--- src/rtl/stopwatch_bcd_core_if.sv ---
// Control and display bundle for stopwatch_bcd_core.
// The core takes the slave side; whatever sources the debounced buttons takes master.
interface stopwatch_bcd_core_if;
  logic       start_stop;
  logic       clear;
  logic       lap;
  logic [3:0] digit3;
  logic [3:0] digit2;
  logic [3:0] digit1;
  logic [3:0] digit0;
  logic       running;
  logic       held;
  logic       overflow;

  modport master (
    output start_stop,
    output clear,
    output lap,
    input  digit3,
    input  digit2,
    input  digit1,
    input  digit0,
    input  running,
    input  held,
    input  overflow
  );

  modport slave (
    input  start_stop,
    input  clear,
    input  lap,
    output digit3,
    output digit2,
    output digit1,
    output digit0,
    output running,
    output held,
    output overflow
  );
endinterface

--- src/rtl/stopwatch_bcd_core.sv ---
// Four-digit BCD stopwatch (SS.hh) with start/stop, clear and optional lap hold.
// Lap hold is built only when STOPWATCH_LAP_EN is defined.
module stopwatch_bcd_core #(
  parameter int unsigned TICKS_PER_HUNDREDTH = 1_000_000
) (
  input  logic               clk,
  input  logic               reset,
  stopwatch_bcd_core_if.slave bus
);

  localparam int unsigned PrescW =
      (TICKS_PER_HUNDREDTH > 2) ? $clog2(TICKS_PER_HUNDREDTH) : 1;
  localparam logic [PrescW-1:0] PrescMax = PrescW'(TICKS_PER_HUNDREDTH - 1);

  localparam logic [1:0] StIdle    = 2'd0;
  localparam logic [1:0] StRunning = 2'd1;
  localparam logic [1:0] StPaused  = 2'd2;

  logic [1:0]        state_q, state_d;
  logic [PrescW-1:0] presc_q, presc_d;
  logic [3:0][3:0]   cnt_q, cnt_d;
  logic              overflow_q, overflow_d;
  logic              ss_prev_q, clr_prev_q;
  logic              ss_ev, clr_ev;
  logic              is_running, tick, wrap;
  logic [3:0][3:0]   shown;
  logic              held_out;

  // Edge detect: prev registers come out of reset high so a button held
  // through reset release does not look like a press.
  assign ss_ev  = bus.start_stop & ~ss_prev_q;
  assign clr_ev = bus.clear & ~clr_prev_q;

  assign is_running = (state_q == StRunning);
  assign tick       = is_running && (presc_q == PrescMax);

  always_comb begin
    state_d = state_q;
    if (clr_ev) begin
      state_d = StIdle;
    end else if (ss_ev) begin
      case (state_q)
        StIdle:    state_d = StRunning;
        StRunning: state_d = StPaused;
        StPaused:  state_d = StRunning;
        default:   state_d = StIdle;
      endcase
    end
  end

  always_comb begin
    presc_d = presc_q;
    if (clr_ev) begin
      presc_d = '0;
    end else if (is_running) begin
      presc_d = tick ? '0 : presc_q + 1'b1;
    end
  end

  // Ripple BCD increment; digits at or above 9 roll to 0 so a corrupted
  // digit cannot stick outside the BCD range.
  always_comb begin
    logic carry;
    cnt_d = cnt_q;
    carry = tick;
    for (int i = 0; i < 4; i++) begin
      if (carry) begin
        if (cnt_q[i] >= 4'd9) begin
          cnt_d[i] = 4'd0;
        end else begin
          cnt_d[i] = cnt_q[i] + 4'd1;
          carry    = 1'b0;
        end
      end
    end
    wrap = carry;
    if (clr_ev) begin
      cnt_d = '0;
    end
  end

  assign overflow_d = wrap & ~clr_ev;

  always_ff @(posedge clk or posedge reset) begin
    if (reset) begin
      state_q    <= StIdle;
      presc_q    <= '0;
      cnt_q      <= '0;
      overflow_q <= 1'b0;
      ss_prev_q  <= 1'b1;
      clr_prev_q <= 1'b1;
    end else begin
      state_q    <= state_d;
      presc_q    <= presc_d;
      cnt_q      <= cnt_d;
      overflow_q <= overflow_d;
      ss_prev_q  <= bus.start_stop;
      clr_prev_q <= bus.clear;
    end
  end

`ifdef STOPWATCH_LAP_EN
  logic            lap_prev_q;
  logic            lap_ev;
  logic            held_q, held_d;
  logic [3:0][3:0] disp_q, disp_d;

  assign lap_ev = bus.lap & ~lap_prev_q;

  always_comb begin
    held_d = held_q;
    disp_d = disp_q;
    if (clr_ev) begin
      held_d = 1'b0;
    end else if (lap_ev && (state_q != StIdle)) begin
      held_d = ~held_q;
    end
    // Freeze the live count on the rising edge of the hold.
    if (held_d && !held_q) begin
      disp_d = cnt_q;
    end
  end

  always_ff @(posedge clk or posedge reset) begin
    if (reset) begin
      lap_prev_q <= 1'b1;
      held_q     <= 1'b0;
      disp_q     <= '0;
    end else begin
      lap_prev_q <= bus.lap;
      held_q     <= held_d;
      disp_q     <= disp_d;
    end
  end

  assign shown    = held_q ? disp_q : cnt_q;
  assign held_out = held_q;
`else
  logic unused_lap;
  assign unused_lap = bus.lap;
  assign shown      = cnt_q;
  assign held_out   = 1'b0;
`endif

  assign bus.digit3   = shown[3];
  assign bus.digit2   = shown[2];
  assign bus.digit1   = shown[1];
  assign bus.digit0   = shown[0];
  assign bus.running  = is_running;
  assign bus.held     = held_out;
  assign bus.overflow = overflow_q;

endmodule

--- src/flat_wrapper.sv ---
// flat-port wrapper written by rule: the top's interface ports become plain ports
module stopwatch_bcd_core_flat 
#(
  parameter int unsigned TICKS_PER_HUNDREDTH = 1_000_000
)
  (clk, reset, bus_start_stop, bus_clear, bus_lap, bus_digit3, bus_digit2, bus_digit1, bus_digit0, bus_running, bus_held, bus_overflow);
  stopwatch_bcd_core_if bus_i ();
  input  logic clk;
  input  logic reset;
  input wire logic [$bits(bus_i.start_stop)-1:0] bus_start_stop;
  input wire logic [$bits(bus_i.clear)-1:0] bus_clear;
  input wire logic [$bits(bus_i.lap)-1:0] bus_lap;
  output wire logic [$bits(bus_i.digit3)-1:0] bus_digit3;
  output wire logic [$bits(bus_i.digit2)-1:0] bus_digit2;
  output wire logic [$bits(bus_i.digit1)-1:0] bus_digit1;
  output wire logic [$bits(bus_i.digit0)-1:0] bus_digit0;
  output wire logic [$bits(bus_i.running)-1:0] bus_running;
  output wire logic [$bits(bus_i.held)-1:0] bus_held;
  output wire logic [$bits(bus_i.overflow)-1:0] bus_overflow;
  assign bus_i.start_stop = bus_start_stop;
  assign bus_i.clear = bus_clear;
  assign bus_i.lap = bus_lap;
  assign bus_digit3 = bus_i.digit3;
  assign bus_digit2 = bus_i.digit2;
  assign bus_digit1 = bus_i.digit1;
  assign bus_digit0 = bus_i.digit0;
  assign bus_running = bus_i.running;
  assign bus_held = bus_i.held;
  assign bus_overflow = bus_i.overflow;
  stopwatch_bcd_core #(.TICKS_PER_HUNDREDTH(TICKS_PER_HUNDREDTH)) u_core (.clk(clk), .reset(reset), .bus(bus_i));
endmodule
--- config.mk ---
export PLATFORM = ihp-sg13g2
export DESIGN_NAME = stopwatch_bcd_core_flat
export DESIGN_NICKNAME = d
export VERILOG_FILES = /design/src/rtl/stopwatch_bcd_core_if.sv /design/src/rtl/stopwatch_bcd_core.sv /design/src/flat_wrapper.sv
export SDC_FILE = /design/constraint.sdc
export NUM_CORES = 1
export LEC_CHECK = 0
export BUFFER_PORTS_ARGS = -buffer_cell sg13g2_buf_2
export CORE_UTILIZATION = 52
export DETAILED_ROUTE_END_ITERATION = 16
export PLACE_DENSITY = 0.76
export SLEW_MARGIN = 20
export SYNTH_ARGS = -nofsm -noshare
export SYNTH_HDL_FRONTEND = slang
export SYNTH_SLANG_ARGS = --single-unit
--- constraint.sdc ---
create_clock -name clk -period 1.3 [get_ports clk]
set_input_delay 0.13 -clock clk [delete_from_list [all_inputs] [get_ports clk]]
set_output_delay 0.13 -clock clk [all_outputs]
set_load 0.01 [all_outputs]
==> run summary <==
RSZ-0062 raised after global routing: true
IO buf count: 21
CTS root buf: buf_4
Area Growth Syn to Fin: 20.5%
Static Leakage: 174 nW
placed insts: 285
first-pass GRT wire length: 10.8 mm
ratio of cells with drive above 1 in the final layout: 20.9%
GRT Total Usage: 6.62%
final net count: 311
Die Y-Extent: 122 um
syn nets: 244
Peak VDD IR: 4.76 mV
CTS tree: built
number of diodes: 0
post-synthesis average cell area: 16.4 sq um
grt ovf: 0
Max-slew headroom: 87.0%
first-pass detailed-route iteration total: 4
Critical Path RT: 1.41 ns
Final Hold Slack: 0.0366 ns
drt via density: 6.18
final critical-path share of the clock period: 98.6%
gp weighted congestion: 0.486
most common cell after layout, fill and taps aside: dfrbpq_1
tap cell count: 0
pin count of the biggest net entering global routing: 9
Final HPWL DP: 4.79 mm
PwrDens: 537 nW/um^2
initial detailed-routing violation count: 117
Util after Layout: 65.7%
Setup CP Type: flop to flop
max-fanout violation count: 0
non-filler instance count after layout: 311
clk_skew: 0.00515 ns
Peak Freq: 780 MHz
DR vias: 1921
Initial Utilization: 54.5%
CTS Sinks: 41
initial antenna violation count: 0
min cycle time layout: 1.28 ns
Seq/Total Area, Yosys: 51.3%
final instance area: 4720 sq um
Routed wire per std cell: 22.3 um
Chip Width: 122 um
residual DRC count: 0
CTS clk-pin slew, worst paths: 0.05 ns
final antenna-violating net count: 0
Final Power: 0.00253 W
commonest cells after routing, fill and taps aside: 38 x dfrbpq_1, 32 x nor2_1, 32 x buf_1
Die ar.: 14800 sq um
placed inst area: 4320 sq um
number of distinct library cells after synthesis: 30
run status: complete, no violations
CP arrival: 1.39 ns
nature of the critical path endpoint: flop
clk buf depth: 2
vias in the first global route: 1855
#FFs+latches synth: 41
worst slew pin tran: 0.326 ns
FP Rows: 22
Critical Path Start Type: flop
synthesized area: 3910 sq um
Syn Inst Count: 239
core footprint: 7190 sq um
Hold Vio Cnt, Final: 0
Worst-Skew Late Latency: 0.23 ns
Final Slew Violations: 0
Yosys warnings: 1
H-tree levels: 3
CP Max Fanout: 5
Min-Delay Path Class: input port to flop
# setup viols final: 0
max_cap viols: 0
Routed WL: 6.92 mm
cts bufs inserted: 9
IO Pins: 24
[sequential cells by signal, summed over array words and instances (netlist names)]
signal and cells:
u_core.bus.digit0 4, u_core.bus.digit1 4, u_core.bus.digit2 4, u_core.bus.digit3 4
u_core.bus.overflow 1, u_core.clr_prev_q 1, u_core.presc_q 20, u_core.ss_prev_q 1
u_core.state_q 2
[metrics by stage]
| stage | setup TNS [ns] | setup WS [ns] |
|---|---|---|
| floorplan | 0 | 0.0366 |
| global placement | 0 | 0.0206 |
| detailed placement | 0 | 0.00306 |
| CTS | 0 | 0.0173 |
| global route | -0.974 | -0.0868 |
| finish | 0 | 0.0179 |
[power breakdown]
group / switching, W / internal (W) / total, W
logic: 0.000109 / 0.0000667 / 0.000175
clock network: 0.000303 / 0.000270 / 0.000573
registers: 0.0000167 / 0.00177 / 0.00178
total: 0.000428 / 0.00210 / 0.00253
[logic make-up after synthesis]
| family | after synthesis | share of synthesized area (%) |
|---|---|---|
| and+or+nand+nor | 119 | 28.3 |
| DFF | 41 | 51.3 |
| AOI/OAI and AO/OA | 34 | 8.20 |
| buffers and inverters | 23 | 3.89 |
| xor gates and xnor gates | 18 | 6.68 |
| muxes | 3 | 1.39 |
| other | 1 | 0.185 |
[cells in the mapped netlist (all sizes together)]
cell | instances | area (sq um)
a21oi | 14 | 127
a221oi | 2 | 29.0
a22oi | 1 | 10.8
and2 | 4 | 36.3
and3 | 4 | 50.8
and4 | 2 | 29.0
buf | 10 | 81.6
dfrbpq | 41 | 2010
inv | 13 | 70.8
mux2 | 3 | 54.4
nand2 | 17 | 123
nand2b | 3 | 27.2
nand3 | 11 | 99.8
nand3b | 1 | 12.7
nand4 | 11 | 120
nor2 | 32 | 232
nor2b | 1 | 9.07
nor3 | 14 | 134
nor4 | 9 | 109
o21ai | 17 | 154
or2 | 3 | 27.2
or3 | 2 | 25.4
or4 | 5 | 72.6
tielo | 1 | 7.26
xnor2 | 9 | 131
xor2 | 9 | 131
[layout make-up]
cell class,count,area [sq um]
Clock inverter,7,38.1
Inverter,13,70.8
Tie cell,1,7.26
Fill cell,370,2470
Multi-Input combinational cell,174,1870
Sequential cell,41,2010
Clock buffer,9,131
Timing Repair Buffer,66,584
[final timing paths]
check / start / endpoint / slack, ns / cells after the start
max in group asynchronous: reset / u_core.bus.digit2[2] / 0.71 / 3
hold reg to reg: u_core.presc_q[5] / u_core.presc_q[5] / 0.31 / 2
min in group asynchronous: reset / u_core.ss_prev_q / 0.30 / 2
setup reg to reg: u_core.presc_q[3] / u_core.bus.digit2[2] / 0.02 / 8
hold / removal: bus_clear / u_core.clr_prev_q / 0.04 / 2
setup / recovery: u_core.presc_q[3] / u_core.bus.digit2[2] / 0.02 / 8
[layer usage]
layer / wire length, um / up-vias / track usage (%)
Metal1: - / 1008 / -
Metal2: 3590 / 861 / 16.7
Metal3: 3040 / 52 / 10.5
Metal4: 286 / 0 / 0
Metal5: 0 / - / 0
[repair_timing]
item | CTS | global route
endpoints found under the setup margin | 8 | 24
hold buffers | 1 | 0
pin swaps | 1 | 24
gates resized for setup | 2 | 25
endpoints found under the hold margin | 1 | 0
setup buffers | 1 | 8
gates cloned | 0 | 0
[critical path, stage by stage (launching register included)]
cell and delay (ns):
dfrbpq_2 0.20, nand4_1 0.15, buf_1 0.11, nor3_2 0.15, nand4_1 0.15, buf_4 0.11
buf_1 0.09, o21ai_1 0.14, a21oi_1 0.06
(Power assumes the default switching activity.)
